[src/rtl/frankie_control_fsm.sv]
// Multicycle control FSM for the Frankie datapath: fetch/decode/execute/memory/writeback sequencing.
// Build option: define FRANKIE_ILLEGAL_TRAP_EN to send illegal opcodes to TRAP instead of executing a NOP.
module frankie_control_fsm #(
  parameter int                OP_W    = 5,
  parameter logic [OP_W-1:0]   HALT_OP = 5'h1F
) (
  input  logic            clock,
  input  logic            reset,
  input  logic [OP_W-1:0] opcode,
  input  logic            alu_zero,
  input  logic            mem_ready,
  output logic            pc_write,
  output logic [1:0]      pc_src,
  output logic            ir_write,
  output logic            mem_read,
  output logic            mem_write,
  output logic [1:0]      iord,
  output logic [2:0]      alu_op,
  output logic [1:0]      alu_src_b,
  output logic            reg_write,
  output logic [1:0]      wb_src,
  output logic            sp_write,
  output logic            halted,
  output logic [3:0]      state
);

  typedef enum logic [3:0] {
    S_FETCH  = 4'd0,
    S_DECODE = 4'd1,
    S_EXEC   = 4'd2,
    S_MEMRD  = 4'd3,
    S_MEMWR  = 4'd4,
    S_WB     = 4'd5,
    S_HALT   = 4'd6,
    S_TRAP   = 4'd7
  } state_t;

  localparam logic [OP_W-1:0] OP_LI   = OP_W'(8'h00);
  localparam logic [OP_W-1:0] OP_ADD  = OP_W'(8'h01);
  localparam logic [OP_W-1:0] OP_ADDI = OP_W'(8'h02);
  localparam logic [OP_W-1:0] OP_SUB  = OP_W'(8'h03);
  localparam logic [OP_W-1:0] OP_LW   = OP_W'(8'h04);
  localparam logic [OP_W-1:0] OP_SW   = OP_W'(8'h05);
  localparam logic [OP_W-1:0] OP_PUSH = OP_W'(8'h06);
  localparam logic [OP_W-1:0] OP_POP  = OP_W'(8'h07);
  localparam logic [OP_W-1:0] OP_JAL  = OP_W'(8'h08);
  localparam logic [OP_W-1:0] OP_JR   = OP_W'(8'h09);
  localparam logic [OP_W-1:0] OP_BEQ  = OP_W'(8'h0A);

  localparam logic [2:0] ALU_ADD = 3'd0;
  localparam logic [2:0] ALU_SUB = 3'd1;

  localparam logic [1:0] SRCB_REG = 2'd0;
  localparam logic [1:0] SRCB_IMM = 2'd1;
  localparam logic [1:0] SRCB_ONE = 2'd2;

  localparam logic [1:0] IORD_PC  = 2'd0;
  localparam logic [1:0] IORD_ALU = 2'd1;
  localparam logic [1:0] IORD_SP  = 2'd2;

  state_t          state_q, state_d;
  logic [OP_W-1:0] op_q;
  logic            op_legal;

  assign op_legal = (opcode <= OP_BEQ) || (opcode == HALT_OP);
  assign state    = state_q;

  always_ff @(posedge clock or negedge reset) begin
    if (!reset) state_q <= S_FETCH;
    else        state_q <= state_d;
  end

  // The IR is stable from DECODE onward; a private copy keeps later states independent of it.
  always_ff @(posedge clock) begin
    if (state_q == S_DECODE) op_q <= opcode;
  end

  always_comb begin
    state_d   = state_q;
    pc_write  = 1'b0;
    pc_src    = 2'd0;
    ir_write  = 1'b0;
    mem_read  = 1'b0;
    mem_write = 1'b0;
    iord      = IORD_PC;
    alu_op    = ALU_ADD;
    alu_src_b = SRCB_REG;
    reg_write = 1'b0;
    wb_src    = 2'd0;
    sp_write  = 1'b0;
    halted    = 1'b0;
    case (state_q)
      S_FETCH: begin
        mem_read = 1'b1;
        if (mem_ready) begin
          ir_write = 1'b1;
          pc_write = 1'b1;
          state_d  = S_DECODE;
        end
      end
      S_DECODE: begin
        if (opcode == OP_LI)        state_d = S_WB;
        else if (opcode == HALT_OP) state_d = S_HALT;
        else if (opcode == OP_POP)  state_d = S_MEMRD;
        else if (op_legal)          state_d = S_EXEC;
        else begin
`ifdef FRANKIE_ILLEGAL_TRAP_EN
          state_d = S_TRAP;
`else
          state_d = S_FETCH;
`endif
        end
      end
      S_EXEC: begin
        case (op_q)
          OP_ADD:  state_d = S_WB;
          OP_SUB:  begin alu_op = ALU_SUB; state_d = S_WB; end
          OP_ADDI: begin alu_src_b = SRCB_IMM; state_d = S_WB; end
          OP_LW:   begin alu_src_b = SRCB_IMM; state_d = S_MEMRD; end
          OP_SW:   begin alu_src_b = SRCB_IMM; state_d = S_MEMWR; end
          OP_PUSH: begin
            alu_op    = ALU_SUB;
            alu_src_b = SRCB_ONE;
            sp_write  = 1'b1;
            state_d   = S_MEMWR;
          end
          OP_JAL: begin
            reg_write = 1'b1;
            wb_src    = 2'd3;
            pc_write  = 1'b1;
            pc_src    = 2'd1;
            state_d   = S_FETCH;
          end
          OP_JR:  begin pc_write = 1'b1; pc_src = 2'd2; state_d = S_FETCH; end
          OP_BEQ: begin
            alu_op   = ALU_SUB;
            pc_write = alu_zero;
            pc_src   = 2'd3;
            state_d  = S_FETCH;
          end
          default: state_d = S_FETCH;
        endcase
      end
      S_MEMRD: begin
        mem_read = 1'b1;
        iord     = (op_q == OP_POP) ? IORD_SP : IORD_ALU;
        if (mem_ready) state_d = S_WB;
      end
      S_MEMWR: begin
        // PUSH stores through the SP value already decremented in EXEC.
        mem_write = 1'b1;
        iord      = (op_q == OP_PUSH) ? IORD_SP : IORD_ALU;
        if (mem_ready) state_d = S_FETCH;
      end
      S_WB: begin
        reg_write = 1'b1;
        state_d   = S_FETCH;
        if (op_q == OP_LI) wb_src = 2'd2;
        else if (op_q == OP_LW || op_q == OP_POP) wb_src = 2'd1;
        if (op_q == OP_POP) begin
          sp_write  = 1'b1;
          alu_src_b = SRCB_ONE;
        end
      end
      S_HALT, S_TRAP: halted = 1'b1;
      default: state_d = S_FETCH;
    endcase
    // Outputs are forced low while reset is held so a write in flight is cut immediately.
    if (!reset) begin
      pc_write  = 1'b0;
      pc_src    = 2'd0;
      ir_write  = 1'b0;
      mem_read  = 1'b0;
      mem_write = 1'b0;
      iord      = IORD_PC;
      alu_op    = ALU_ADD;
      alu_src_b = SRCB_REG;
      reg_write = 1'b0;
      wb_src    = 2'd0;
      sp_write  = 1'b0;
      halted    = 1'b0;
    end
  end

endmodule

[config.mk]
export PLATFORM = asap7
export DESIGN_NAME = frankie_control_fsm
export DESIGN_NICKNAME = d
export VERILOG_FILES = /design/src/rtl/frankie_control_fsm.sv
export SDC_FILE = /design/constraint.sdc
export NUM_CORES = 1
export LEC_CHECK = 0
export ABC_CLOCK_PERIOD_IN_PS = 400
export BUFFER_PORTS_ARGS = -buffer_cell BUFx4_ASAP7_75t_R
export CAP_MARGIN = 25
export CORE_MARGIN = 1.5
export CORE_UTILIZATION = 35
export CORNER = TC
export DETAILED_ROUTE_END_ITERATION = 10
export HOLD_SLACK_MARGIN = 6.0
export SYNTH_ARGS = -nofsm -noshare
export SYNTH_HDL_FRONTEND = slang
export SYNTH_SLANG_ARGS = --single-unit
[constraint.sdc]
# times in ps, capacitances in fF
create_clock -name clock -period 400 [get_ports clock]
set_input_delay 60 -clock clock [delete_from_list [all_inputs] [get_ports clock]]
set_output_delay 60 -clock clock [all_outputs]
set_load 5 [all_outputs]
; ---- Yosys cells after proc, flatten, opt, wreduce, memory -nomap -nowiden
; Index checks and enable logic that the tools add are counted.
[word_totals]
regBits = 9
input_bits = 9
output_inout_bits = 22
elab_cells = 86
[classes]
magnitude_cmp = 1
n_eq_ne = 22
mux = 47
n_bitwise = 1
n_reduce_logical = 13
[op_table]
columns = cell, n
row1 = 5-bit by 3-bit equality test with 1-bit output (second input constant), 5
row2 = 2-bit 2-to-1 mux, 12
row3 = 4-bit case mux with 6 select lines, 1
row4 = 1-bit 2-to-1 mux, 18
row5 = 4-bit by 3-bit equality test with 1-bit output (second input constant), 4
row6 = 2-bit case mux with 2 select lines, 4
row7 = 5-bit by 4-bit equality test with 1-bit output (second input constant), 3
row8 = 4-bit 2-to-1 mux, 3
row9 = 5-bit by 2-bit equality test with 1-bit output (second input constant), 2
row10 = 5-bit logical NOT, 2
row11 = 3-bit 2-to-1 mux, 3
row12 = 3-bit case mux with 3 select lines, 1
row13 = 3-bit OR reduction, 3
row14 = 4-bit by 2-bit equality test with 1-bit output (second input constant), 2
row15 = 1-bit case mux with 2 select lines, 4
row16 = 2-bit OR reduction, 4
row17 = 2-bit != test (second input constant), 3
row18 = 2-bit case mux with 3 select lines, 1
row19 = 5-bit by 1-bit equality test with 1-bit output (second input constant), 1
row20 = 5-bit equality test (second input constant), 1
row21 = 5-bit by 4-bit <= comparator with 1-bit output (second input constant), 1
row22 = 4-bit by 1-bit equality test with 1-bit output (second input constant), 1
row23 = 4-bit logical NOT, 1
row24 = 4-bit AND reduction, 1
row25 = 2 further kinds, 3

; ---- Longest topological paths before layout
; Gate-level depths: netlist of the first run.
[logic_depth]
word_depth = 7
depth_mapped = 6
depth_no_buf = 4

; ---- Worst setup path before layout of the first run
; Ideal clock, no wire load.
[synth_path]
path_type = reg2out
start = reg state_q[2], in the netlist state[2]
end = out alu_src_b[1]
t_arrival_ps = 231.4
t_required_ps = 340.0
path_slack_ps = 108.6
path_stages_with_launch = 6
path_buffers = 1
path_cell_list = DFFASRHQNx1 -> INVx4 -> AND4x2 -> AND3x1 -> OR2x2 -> BUFx2
[synth_via]
elab_chain_cells = 3
word_cells_on_any_way = 4
classes_between = 2 x eq/ne / 2 x mux
[synth_rtl]
columns = element, line
row1 = "start, declared", 61  ; state_t state_q, state_d;
row2 = "start signal, assigned", 70  ; else state_q <= state_d;
row3 = 4-bit by 3-bit equality test with 1-bit output / 4-bit by 2-bit equality test with 1-bit output (equally long branches), 92  ; case (state_q)
row4 = 2-bit case mux with 2 select lines *, 92
row5 = 2-bit 2-to-1 mux *, 169  ; if (!reset) begin
row6 = "end, declared", 19  ; output logic [1:0] alu_src_b,
; Mark *: on every way between the ends. The rest lies on a longest branch, timed or not.

; ---- Worst setup path after layout of the first run
[layout_path]
start = reg state_q[2], in the netlist state[2]
end = out wb_src[0]
[layout_via]
elab_chain_cells = 3
word_cells_on_any_way = 4
classes_between = 2 x eq/ne / 2 x mux
[layout_rtl]
columns = element, line
row1 = 4-bit by 3-bit equality test with 1-bit output / 4-bit by 2-bit equality test with 1-bit output (equally long branches), 92
row2 = 2-bit case mux with 2 select lines *, 92
row3 = 2-bit 2-to-1 mux *, 169
row4 = "end, declared", 21  ; output logic [1:0] wb_src,
; Marked as above.

==> implementation parameters, run 1 <==
Parameter                              Value

Worst setup path
  Crit path capture type ... output pin
  CP required ... 340 ps
  Startpoint types ... flop
  Number of stages on the worst setup path ... 5
  Crit Path Max Fanout ... 12
  Type of the worst setup path ... flop to output pin
  Data arrival at the endpoint of the critical path ... 315 ps
  Largest stage delay, worst path ... 104 ps
  Cell type of the slowest stage on the worst timing path ... DFFASRHQNx1_ASAP7_75t_R
  Cell Chain, Critical Path ... AND2x4, AND3x4, AO33x2, AO21x2, BUFx4
  R2r worst-path depth ... 4
  CP Buf/Inv Count ... 1
  Largest delay share family, worst path ... flip-flops

Worst hold path
  Path category of the worst min-delay check ... input port to asynchronous set/reset pin

Power and ir drop
  Fraction of power consumed by the clock network ... 40.1%
  Internal power of the cells ... 0.03462 mW
  Cell area power density ... 2854 nW/um2
  LEAKAGE ... 19.61 nW
  Peak supply drop ... 0.7693 mV
  Share of power burned in registers ... 44.3%
  Combinational share of power ... 15.7%
  Net Sw Frac ... 28.48%
  Power spent charging and discharging nets ... 0.01380 mW

Clocking
  Number of buffers inserted during clock tree synthesis ... 3
  Htree depth ... 1
  TritonCTS clock tree ... built
  Post-CTS setup buffer count ... 0
  Sinks on Clock Net ... 8
  Buffer levels on the longest clock path ... 2
  CTS Hold Bufs ... 0
  Clock-pin transition on the worst setup and hold timing paths ... 22 ps
  Clock latency reported for the late side of the worst-skew pair ... 40 ps
  CTS Root Buffer Type ... BUFx2_ASAP7_75t_R
  Resize count post-CTS ... 0

Floorplanning
  Die X-Extent ... 9.250 um
  Total number of placement rows ... 22
  Area of the core region ... 36.89 um2
  Die Area ... 85.56 um2
  Y dimension of the die ... 9.250 um
  Number of ports placed on the die boundary ... 31
  Initial core utilization ... 37.08%

Final layout
  Fraction of layout instances using a drive strength above 1 ... 47.18%
  Area added between synthesis and finish ... 24.09%
  Post-layout net count ... 152
  Non-filler cells in the finished layout ... 186
  Count of inserted antenna diode cells ... 0

Synthesis
  Proportion of synthesized chip area in sequential cells ... 18.98%
  Leading register cell type out of synthesis ... DFFHQNx1_ASAP7_75t_R
  Simple-gate share of the synthesized area ... 41.47%
  Post-synthesis xor/xnor area fraction ... 2.452%
  Complex-gate fraction of the synthesized area ... 21.96%
  Number of distinct library cells after synthesis ... 40
  Post-synthesis adder-cell area fraction ... 0%
  Gate count after technology mapping ... 117
  Area of the mapped netlist ... 13.68 um2
  Yosys Warn Count ... 1
  Async set or reset register ratio after synthesis ... 37.50%
  Main combinational cell family by area after synthesis ... simple AND/OR/NAND/NOR gates
  Register bit total from synthesis ... 8
  Mapped Avg Cell Area ... 0.1169 um2

STA
  Unrepaired setup endpoints after global routing ... false
  Number of hold violations in the final report ... 0
  Maximum frequency from static timing analysis ... 2.670 GHz
  Largest clock skew in the final design ... 4.750 ps
  Max-slew headroom at the worst pin ... 64.65%
  Final TNS setup ... 0 ps
  Actual slew at the worst max-slew pin ... 113.1 ps
  Ratio of final minimum period to clock period ... 93.64%
  Min cycle time layout ... 374.6 ps
  Final critical-path setup slack ... 25.43 ps
  Slew Viols, Final ... 0
  Final setup vio count ... 0

Placement
  Placed cells ... 182
  Placed wire-length estimate after detailed placement ... 259.8 um
  Minimum setup slack after placement ... 72.58 ps
  Final Wtd Congestion ... 0.4756
  Port-buffer cells ... 27

Detailed routing
  Routed wire length ... 321 um
  ANT nets after route ... 0
  DRT iter0 DRCs ... 4
  Average routed wire per standard cell ... 1.726 um
  Vias/cell ... 6.134
  Total DRC errors in the routed layout ... 0
  Drt first pass iters ... 2
  Count of vias placed by the detailed router ... 1141

GRT
  Global route total overflow ... 0
  Wire length of the first global-routing pass ... 517 um
  Global routing usage summed across all routing layers ... 4.553%
  Vias in the first global route ... 1060
  Largest net degree at the start of global routing ... 14

Job
  Number of max-cap violations ... 0

Run status
  Run status ... finished, final reports clean
==> through the flow <==
stage / hold WS (ps) / utilization, % / power, mW / instance area (um2)
after global placement: 62.85 / 45.22 / 0.02965 / 16.68
after CTS: 15.34 / 46.01 / 0.04880 / 16.97
after detailed placement: 62.89 / 45.22 / 0.02973 / 16.68
after global routing: 15.14 / 46.01 / 0.04958 / 16.97
after floorplan: 38.84 / - / 0.02617 / 13.85
final: 15.52 / 46.01 / 0.04843 / 16.97
==> cells in the final DEF, fill, tap and decap left out, types with 2 or more instances in the layout <==
master,Yosys,final
AO21x1_ASAP7_75t_R,11,11
DFFHQNx1_ASAP7_75t_R,5,5
AND2x2_ASAP7_75t_R,6,6
TIEHIx1_ASAP7_75t_R,1,3
OR3x1_ASAP7_75t_R,3,3
TIELOx1_ASAP7_75t_R,1,3
OAI21x1_ASAP7_75t_R,2,2
AND3x1_ASAP7_75t_R,12,12
AND4x2_ASAP7_75t_R,4,4
NOR2x1_ASAP7_75t_R,2,2
OA211x2_ASAP7_75t_R,2,2
AND5x1_ASAP7_75t_R,2,2
INVx1_ASAP7_75t_R,5,5
OR4x1_ASAP7_75t_R,3,3
AO21x2_ASAP7_75t_R,3,3
OA21x2_ASAP7_75t_R,7,7
AND4x1_ASAP7_75t_R,9,9
NAND2x1_ASAP7_75t_R,5,5
BUFx4_ASAP7_75t_R,0,27
OR2x2_ASAP7_75t_R,2,2
BUFx2_ASAP7_75t_R,5,4
BUFx3_ASAP7_75t_R,2,2
DFFASRHQNx1_ASAP7_75t_R,3,3
AOI21x1_ASAP7_75t_R,2,2
==> registers in the layout (all words and copies together) (netlist names) <==
signal / flops
op_q: 5
state: 3
==> cells by family (layout without fill, tap and decap cells) <==
family | after synthesis | in the layout
flops | 8 | 8
simple gates | 56 | 56
xor+xnor | 2 | 2
other cells | 2 | 6
compound gates | 29 | 29
buf+inv | 20 | 41
==> power groups by stage <==
stage	clock, mW	combinational [mW]	sequential [mW]
3_5_place_dp	0	0.00758	0.0221
6_report	0.0194	0.00758	0.0215
2_1_floorplan	0	0.00402	0.0222
4_1_cts	0.0198	0.00757	0.0214
5_1_grt	0.0202	0.00792	0.0214
3_3_place_gp	0	0.00750	0.0221
==> cells in the mapped netlist, types with 2 or more instances <==
library cell / instances / area share (%)
AND3x1_ASAP7_75t_R: 12 / 7.7
AO21x1_ASAP7_75t_R: 11 / 7.0
AND4x1_ASAP7_75t_R: 9 / 6.7
OA21x2_ASAP7_75t_R: 7 / 5.2
AND2x2_ASAP7_75t_R: 6 / 3.8
BUFx2_ASAP7_75t_R: 5 / 2.7
DFFHQNx1_ASAP7_75t_R: 5 / 11
INVx1_ASAP7_75t_R: 5 / 1.6
NAND2x1_ASAP7_75t_R: 5 / 3.2
AND4x2_ASAP7_75t_R: 4 / 3.4
BUFx6f_ASAP7_75t_R: 4 / 4.3
AO21x2_ASAP7_75t_R: 3 / 2.2
DFFASRHQNx1_ASAP7_75t_R: 3 / 8.3
OR3x1_ASAP7_75t_R: 3 / 1.9
OR4x1_ASAP7_75t_R: 3 / 2.2
AND5x1_ASAP7_75t_R: 2 / 1.7
AOI21x1_ASAP7_75t_R: 2 / 1.7
BUFx3_ASAP7_75t_R: 2 / 1.3
NOR2x1_ASAP7_75t_R: 2 / 1.3
OA211x2_ASAP7_75t_R: 2 / 1.7
OAI21x1_ASAP7_75t_R: 2 / 1.7
OR2x2_ASAP7_75t_R: 2 / 1.3
==> worst register-to-register path, stage by stage (launching register included) <==
cell and delay, ps:
DFFASRHQNx1_ASAP7_75t_R 105, INVx4_ASAP7_75t_R 30, OR3x1_ASAP7_75t_R 54, NAND2x1_ASAP7_75t_R 20, OA21x2_ASAP7_75t_R 24
==> final timing paths <==
path	startpoint	to	slack, ps
max	state[2]$_DFFE_PN0P_	wb_src[0]	25
min	reset	state[2]$_DFFE_PN0P_	16
max reg2reg	state[2]$_DFFE_PN0P_	op_q[4]$_DFFE_PP_	153
min reg2reg	op_q[4]$_DFFE_PP_	op_q[4]$_DFFE_PP_	79
max in group asynchronous	reset	state[1]$_DFFE_PN0P_	370
min in group clock	opcode[4]	op_q[4]$_DFFE_PP_	57
==> final cells by class <==
cell class,count,area [um2]
Clock buffer,4,0.2916
Fill cell,236,19.92
Inverter,8,0.5978
Multi-Input combinational cell,87,9.010
Sequential cell,8,2.595
Tap cell,44,1.283
Tie cell,6,0.2624
Timing Repair Buffer,29,2.931
==> layer usage <==
metal	global-route usage [%]	vias up	part of all wire, %	routed length, um
M4	1.313	9	6.9	22
M1	-	468	-	-
M6	0	0	0	0
M2	10.93	594	44	142
M7	0	-	0	0
M5	1.701	0	2.8	9
M3	8.243	70	45	146
No activity file was read; power rests on OpenSTA's default activity.
==> inputs of run 2 (changes only) <==
- ABC_AREA: not set -> 1
- SETUP_SLACK_MARGIN: not set -> 50.0
==> implementation parameters, run 2 <==
Parameter                              Value

Run status
  Run status ... finished, final reports clean (unchanged)

Worst setup path
  Critical R2R Launch ... state[0]$_DFFE_PN0P_ (was state[2]$_DFFE_PN0P_)
  Data arrival at the endpoint of the critical path ... 279 ps (was 315 ps)
  Crit path capture type ... output pin (unchanged)
  Crit Path Max Fanout ... 8 (was 12)
  Cell Chain, Critical Path ... AND3x4, NAND2x2, OR3x2, NAND2x1, BUFx4 (was AND2x4, AND3x4, AO33x2, AO21x2, BUFx4)
  Startpoint types ... flop (unchanged)
  Cell type of the slowest stage on the worst timing path ... DFFASRHQNx1_ASAP7_75t_R (unchanged)
  Largest stage delay, worst path ... 93 ps (was 104 ps)
  Crit path from ... state[2]$_DFFE_PN0P_ (unchanged)
  Type of the worst setup path ... flop to output pin (unchanged)
  CP required ... 340 ps (about the same)

STA
  Max-slew headroom at the worst pin ... 73.38% (was 64.65%)
  Largest clock skew in the final design ... 2.531 ps (was 4.750 ps)
  Min cycle time layout ... 339.1 ps (was 374.6 ps)
  Slew Viols, Final ... 0 (unchanged)
  Maximum frequency from static timing analysis ... 2.949 GHz (was 2.670 GHz)
  Actual slew at the worst max-slew pin ... 85.20 ps (was 113.1 ps)
  Final critical-path setup slack ... 60.95 ps (was 25.43 ps)
  Final setup vio count ... 0 (unchanged)
  Number of hold violations in the final report ... 0 (unchanged)
  Ratio of final minimum period to clock period ... 84.76% (was 93.64%)
  Unrepaired setup endpoints after global routing ... false (unchanged)
  Final TNS setup ... 0 ps (unchanged)

Synthesis
  Gate count after technology mapping ... 125 (was 117)
  Post-synth top area share ... 11.18% (was 10.66%)
  Async set or reset register ratio after synthesis ... 37.50% (unchanged)
  Register bit total from synthesis ... 8 (unchanged)
  Yosys Warn Count ... 1 (unchanged)
  Mapped Avg Cell Area ... 0.1064 um2 (was 0.1169 um2)
  Top cell types by occurrence after synthesis ... INVx1_ASAP7_75t_R (20), NOR2x1_ASAP7_75t_R (17), AOI21x1_ASAP7_75t_R (10), NAND2x1_ASAP7_75t_R (10) (was AND3x1_ASAP7_75t_R (12), AO21x1_ASAP7_75t_R (11), AND4x1_ASAP7_75t_R (9))
  Area of the mapped netlist ... 13.30 um2 (was 13.68 um2)
  Leading post-synthesis cells by cell area ... NOR2x1_ASAP7_75t_R (11%), DFFHQNx1_ASAP7_75t_R (11%), AOI21x1_ASAP7_75t_R (8.8%) (was DFFHQNx1_ASAP7_75t_R (11%), DFFASRHQNx1_ASAP7_75t_R (8.3%), AND3x1_ASAP7_75t_R (7.7%))
  Most frequent cell after synthesis ... INVx1_ASAP7_75t_R (was AND3x1_ASAP7_75t_R)
  Number of distinct library cells after synthesis ... 31 (was 40)
  Leading register cell type out of synthesis ... DFFHQNx1_ASAP7_75t_R (unchanged)
  Proportion of synthesized chip area in sequential cells ... 19.52% (was 18.98%)
  Post-synth top area cell ... NOR2x1_ASAP7_75t_R (was DFFHQNx1_ASAP7_75t_R)

Floorplanning
  Die Area ... 83.96 um2 (was 85.56 um2)
  Area of the core region ... 36.25 um2 (was 36.89 um2)
  Total number of placement rows ... 22 (unchanged)
  Number of ports placed on the die boundary ... 31 (unchanged)
  Y dimension of the die ... 9.163 um (was 9.250 um)
  Initial core utilization ... 36.69% (was 37.08%)
  Die X-Extent ... 9.163 um (was 9.250 um)

Placement
  Instance area at placement ... 16.84 um2 (was 16.68 um2)
  Port-buffer cells ... 27 (unchanged)
  Minimum setup slack after placement ... 99.86 ps (was 72.58 ps)
  Placed wire-length estimate after detailed placement ... 235.6 um (was 259.8 um)
  Final Wtd Congestion ... 0.4566 (was 0.4756)

Detailed routing
  Routed wire length ... 271 um (was 321 um)
  Count of vias placed by the detailed router ... 1053 (was 1141)
  Vias/cell ... 5.345 (was 6.134)
  DRT iter0 DRCs ... 2 (was 4)
  ANT nets after route ... 0 (unchanged)
  Drt first pass iters ... 2 (unchanged)
  Average routed wire per standard cell ... 1.376 um (was 1.726 um)
  Total DRC errors in the routed layout ... 0 (unchanged)

Clocking
  Clock latency reported for the late side of the worst-skew pair ... 38 ps (was 40 ps)
  CTS Root Buffer Type ... BUFx2_ASAP7_75t_R (unchanged)
  Clock-pin transition on the worst setup and hold timing paths ... 17 ps (was 22 ps)
  Buffer levels on the longest clock path ... 2 (unchanged)
  Number of buffers inserted during clock tree synthesis ... 3 (unchanged)
  Htree depth ... 1 (unchanged)
  CTS Hold Bufs ... 0 (unchanged)
  TritonCTS clock tree ... built (unchanged)
  Sinks on Clock Net ... 8 (unchanged)

Final layout
  Number of flip-flops under the largest register name ... 5 (unchanged)
  Most common library cell in the layout ignoring fill and taps ... BUFx4_ASAP7_75t_R (unchanged)
  Post-layout net count ... 163 (was 152)
  Most frequent cells in the layout ... BUFx4_ASAP7_75t_R (27), INVx1_ASAP7_75t_R (20), NOR2x1_ASAP7_75t_R (17) (was BUFx4_ASAP7_75t_R (27), AND3x1_ASAP7_75t_R (12), AO21x1_ASAP7_75t_R (11))
  Area added between synthesis and finish ... 29.50% (was 24.09%)
  Fraction of layout instances using a drive strength above 1 ... 32.03% (was 47.18%)
  Most flops, register ... op_q (unchanged)
  Count of inserted antenna diode cells ... 0 (unchanged)
  Layout Cell Area excl Fill ... 17.22 um2 (was 16.97 um2)

GRT
  Wire length of the first global-routing pass ... 449 um (was 517 um)
  Global route total overflow ... 0 (unchanged)
  Largest net degree at the start of global routing ... 14 (unchanged)
  Global routing usage summed across all routing layers ... 4.050% (was 4.553%)
  Vias in the first global route ... 974 (was 1060)

Power and ir drop
  LEAKAGE ... 14.59 nW (was 19.61 nW)
  Combinational share of power ... 67.0% (was 15.7%)
  Power spent charging and discharging nets ... 0.1381 mW (was 0.01380 mW)
  Net Sw Frac ... 51.85% (was 28.48%)
  Peak supply drop ... 3.873 mV (was 0.7693 mV)
  Share of power burned in registers ... 26.1% (was 44.3%)
  Cell area power density ... 15470 nW/um2 (was 2854 nW/um2)
  Internal power of the cells ... 0.1282 mW (was 0.03462 mW)
  Fraction of power consumed by the clock network ... 6.9% (was 40.1%)

Worst hold path
  Path category of the worst min-delay check ... input port to asynchronous set/reset pin (unchanged)

Job
  Number of max-cap violations ... 0 (unchanged)
-- run 2: layout make-up --
| class | instances | area [um2] |
|---|---|---|
| fillers | 214 | 19.03 |
| multi-input cells | 83 | 8.792 |
| repair buffers | 28 | 2.843 |
| flip-flops and latches | 8 | 2.595 |
| well taps | 44 | 1.283 |
| inverters | 24 | 1.152 |
| clock buffers | 4 | 0.2916 |
| tie cells | 6 | 0.2624 |
-- run 2: worst max-delay path, delay by kind of cell, from the launching register on --
kind | cells | cell delay [ps]
simple gates | 4 | 116
flops | 1 | 93
buf+inv | 1 | 30
-- run 2: metrics by stage --
stage	hold WS, ps	total power, mW	std cells	utilization (%)
floorplan	38.84	0.2222	129	-
global placement	62.38	0.2473	192	46.46
detailed placement	62.92	0.2481	192	46.46
CTS	18.30	0.2665	196	47.26
global route	17.03	0.2780	197	47.51
finish	19.77	0.2663	197	47.51
-- run 2: what timing repair did --
item / in CTS / in global routing
setup buffers: 0 / 1
gates resized for setup: 0 / 0
endpoints found under the setup margin: 0 / 3
-- run 2: path summary, 6_finish.rpt --
kind | end | slack [ps] | depth (start not counted)
setup / recovery | wb_src[1] | 61 | 5
hold / removal | state[0]$_DFFE_PN0P_ | 20 | 1
setup reg to reg | state[2]$_DFFE_PN0P_ | 171 | 6
hold reg to reg | op_q[3]$_DFFE_PP_ | 87 | 2
max in group asynchronous | state[1]$_DFFE_PN0P_ | 366 | 1
min in group clock | op_q[0]$_DFFE_PP_ | 53 | 2
-- run 2: power by group through the flow --
stage,combinational [mW],sequential [mW],clock (mW)
final,0.178,0.0696,0.0184
after global routing,0.187,0.0711,0.0195
after CTS,0.176,0.0718,0.0186
after detailed placement,0.176,0.0725,0
after global placement,0.175,0.0724,0
after floorplan,0.162,0.0601,0
-- run 2: per-layer routing --
layer / up-vias / wire length, um / track usage [%]
M1: 446 / - / -
M2: 547 / 115 / 9.034
M3: 45 / 125 / 7.424
M4: 15 / 18 / 1.237
M5: 0 / 11 / 2.071
M6: 0 / 0 / 0
M7: - / 0 / 0
-- run 2: logic make-up after synthesis --
group           count (synthesis)  share of synthesized area (%)
xor+xnor                        2                          2.412
buf+inv                        32                          13.71
flops                           8                          19.52
simple gates                   57                          43.31
other cells                     2                         0.6579
compound gates                 24                          20.39
==> inputs of run 3 (changes only) <==
- ABC_CLOCK_PERIOD_IN_PS: 400 -> 280
- clock period: 400 -> 280 ps (I/O delays scaled with it)
==> implementation parameters, run 3 (same netlist as run 2, synthesis figures left out) <==
Parameter                              Value

Run status
  Run status ... finished, violations left (was finished, final reports clean)
  Violated checks ... negative setup slack

GRT
  Global routing usage summed across all routing layers ... 4.638% (was 4.050%)
  Wire length of the first global-routing pass ... 520 um (was 449 um)
  Busiest metal layer after global routing ... M3 (was M2)
  Vias in the first global route ... 1188 (was 974)
  Grt M2 use ... 9.440% (was 9.034%)
  M4 Resource Use GR ... 0.8563% (was 1.237%)
  Routing usage on M3 ... 9.825% (was 7.424%)
  Largest net degree at the start of global routing ... 11 (was 14)
  Global route total overflow ... 0 (unchanged)

Floorplanning
  Initial core utilization ... 36.69% (unchanged)
  Die X-Extent ... 9.163 um (unchanged)
  Die Area ... 83.96 um2 (unchanged)
  Number of ports placed on the die boundary ... 31 (unchanged)
  Total number of placement rows ... 22 (unchanged)
  Area of the core region ... 36.25 um2 (unchanged)
  Y dimension of the die ... 9.163 um (unchanged)

Worst setup path
  Largest stage delay, worst path ... 72 ps (was 93 ps)
  CP required ... 238 ps (was 340 ps)
  Crit path capture type ... output pin (unchanged)
  Data arrival at the endpoint of the critical path ... 246 ps (was 279 ps)
  Crit Path Max Fanout ... 3 (was 8)
  Startpoint types ... flop (unchanged)
  Cell Chain, Critical Path ... INVx4, AND3x4, NAND2x2, OR3x2, NAND2x1, BUFx6f (was AND3x4, NAND2x2, OR3x2, NAND2x1, BUFx4)
  Cell type of the slowest stage on the worst timing path ... DFFASRHQNx1_ASAP7_75t_R (unchanged)
  Type of the worst setup path ... flop to output pin (unchanged)

Placement
  Port-buffer cells ... 27 (unchanged)
  Placed wire-length estimate after detailed placement ... 248.5 um (was 235.6 um)
  Final Wtd Congestion ... 0.4533 (was 0.4566)
  Placed cells ... 199 (was 192)
  Instance area at placement ... 17.54 um2 (was 16.84 um2)

Power and ir drop
  Post-route total power ... 0.5661 mW (was 0.2663 mW)
  Net Sw Frac ... 44.21% (was 51.85%)
  Combinational share of power ... 80.8% (was 67.0%)
  Share of power burned in registers ... 14.6% (was 26.1%)
  Fraction of power consumed by the clock network ... 4.6% (was 6.9%)
  Peak supply drop ... 7.981 mV (was 3.873 mV)
  Internal power of the cells ... 0.3158 mW (was 0.1282 mW)
  LEAKAGE ... 24.13 nW (was 14.59 nW)
  Cell area power density ... 24870 nW/um2 (was 15470 nW/um2)
  Power spent charging and discharging nets ... 0.2503 mW (was 0.1381 mW)

Detailed routing
  Vias/cell ... 5.238 (was 5.345)
  Routed wire length ... 334 um (was 271 um)
  Wire length on M4 ... 17 um (was 18 um)
  DRT iter0 DRCs ... 4 (was 2)
  Wire length on M2 ... 126 um (was 115 um)
  Total DRC errors in the routed layout ... 0 (unchanged)
  ANT nets after route ... 0 (unchanged)
  Drt first pass iters ... 2 (unchanged)
  Count of vias placed by the detailed router ... 1231 (was 1053)
  Average routed wire per standard cell ... 1.421 um (was 1.376 um)
  Detail Route M3 WL ... 176 um (was 125 um)

Final layout
  Area of the multi-input gates ... 9.564 um2 (was 8.792 um2)
  Non-filler cells in the finished layout ... 235 (was 197)
  Count of inserted antenna diode cells ... 0 (unchanged)
  Fraction of layout instances using a drive strength above 1 ... 53.40% (was 32.03%)
  Most flops, register ... op_q (unchanged)
  Number of flip-flops under the largest register name ... 5 (unchanged)
  Final Core Density ... 62.79% (was 47.51%)
  FF+latch area ... 2.610 um2 (was 2.595 um2)
  Post-layout net count ... 201 (was 163)
  Most frequent cells in the layout ... BUFx3_ASAP7_75t_R (30), BUFx6f_ASAP7_75t_R (24), INVx1_ASAP7_75t_R (18) (was BUFx4_ASAP7_75t_R (27), INVx1_ASAP7_75t_R (20), NOR2x1_ASAP7_75t_R (17))
  Layout Cell Area excl Fill ... 22.76 um2 (was 17.22 um2)
  Most common library cell in the layout ignoring fill and taps ... BUFx3_ASAP7_75t_R (was BUFx4_ASAP7_75t_R)
  Area added between synthesis and finish ... 71.16% (was 29.50%)
  Filler Cells Inserted ... 179 (was 214)

Worst hold path
  Path category of the worst min-delay check ... input port to asynchronous set/reset pin (unchanged)

Clocking
  Clock latency reported for the late side of the worst-skew pair ... 38 ps (about the same)
  CTS Hold Bufs ... 0 (unchanged)
  Clock-pin transition on the worst setup and hold timing paths ... 17 ps (about the same)
  Number of buffers inserted during clock tree synthesis ... 3 (unchanged)
  TritonCTS clock tree ... built (unchanged)
  Buffer levels on the longest clock path ... 2 (unchanged)
  Sinks on Clock Net ... 8 (unchanged)
  Htree depth ... 1 (unchanged)
  CTS Root Buffer Type ... BUFx2_ASAP7_75t_R (unchanged)

STA
  Largest clock skew in the final design ... 2.739 ps (was 2.531 ps)
  Actual slew at the worst max-slew pin ... 54.60 ps (was 85.20 ps)
  Ratio of final minimum period to clock period ... 103.0%
  Final critical-path setup slack ... -8.429 ps (was 60.95 ps)
  Final TNS setup ... -38.69 ps (was 0 ps)
  Min cycle time layout ... 288.4 ps
  Unrepaired setup endpoints after global routing ... true (was false)
  Slew Viols, Final ... 0 (unchanged)
  Number of hold violations in the final report ... 0 (unchanged)
  Maximum frequency from static timing analysis ... 3.467 GHz
  Max-slew headroom at the worst pin ... 82.94% (was 73.38%)
  Final setup vio count ... 9 (was 0)

Job
  Number of max-cap violations ... 0 (unchanged)
[run 3: layer usage]
layer  part of all wire [%]  vias up
M1                        -      522
M4                      5.1       16
M6                        0        0
M5                      4.2        0
M3                       53       56
M7                        0        -
M2                       38      637
[run 3: per-stage QoR]
stage          hold WS (ps)  worst slack [ps]
3_5_place_dp          61.94             19.96
6_report              18.61            -8.429
5_1_grt               15.53            -17.37
4_1_cts               16.81            -13.22
3_3_place_gp          61.45             23.01
2_1_floorplan         20.84             9.648
[run 3: final cells by class]
class	count	area share (%)
timing repair buffer	66	33.06
tap	44	5.637
inverter	24	5.381
sequential	8	11.47
multi-input combinational	83	42.02
clock buffer	4	1.281
tie	6	1.153
[run 3: power by group through the flow]
| stage | clock network [mW] | registers, mW | logic [mW] |
|---|---|---|---|
| 6_report | 0.0263 | 0.0824 | 0.457 |
| 2_1_floorplan | 0 | 0.0863 | 0.235 |
| 3_5_place_dp | 0 | 0.0885 | 0.282 |
| 5_1_grt | 0.0284 | 0.0838 | 0.473 |
| 3_3_place_gp | 0 | 0.0881 | 0.282 |
| 4_1_cts | 0.0268 | 0.0821 | 0.405 |
[run 3: what timing repair did]
item,in CTS,in global routing
gates cloned,0,1
gates resized for setup,53,9
pin swaps,20,14
setup buffers,22,9
setup endpoints to repair,17,25
[run 3: critical path: cells and delay by family, from the launching register on]
family        cells  cell delay [ps]
flops             1               72
buf+inv           2               35
simple gates      4              100
[run 3: final timing paths]
path                                        end                 start  cells after the start  slack [ps]
min reg2reg                   op_q[3]$_DFFE_PP_     op_q[3]$_DFFE_PP_                      3          89
max                                   reg_write  state[1]$_DFFE_PN0P_                      6          -8
min                        state[2]$_DFFE_PN0P_                 reset                      2          19
max reg2reg                state[0]$_DFFE_PN0P_  state[0]$_DFFE_PN0P_                      8          26
max in group asynchronous  state[1]$_DFFE_PN0P_                 reset                      2         246
min in group clock            op_q[0]$_DFFE_PP_             opcode[0]                      2          35
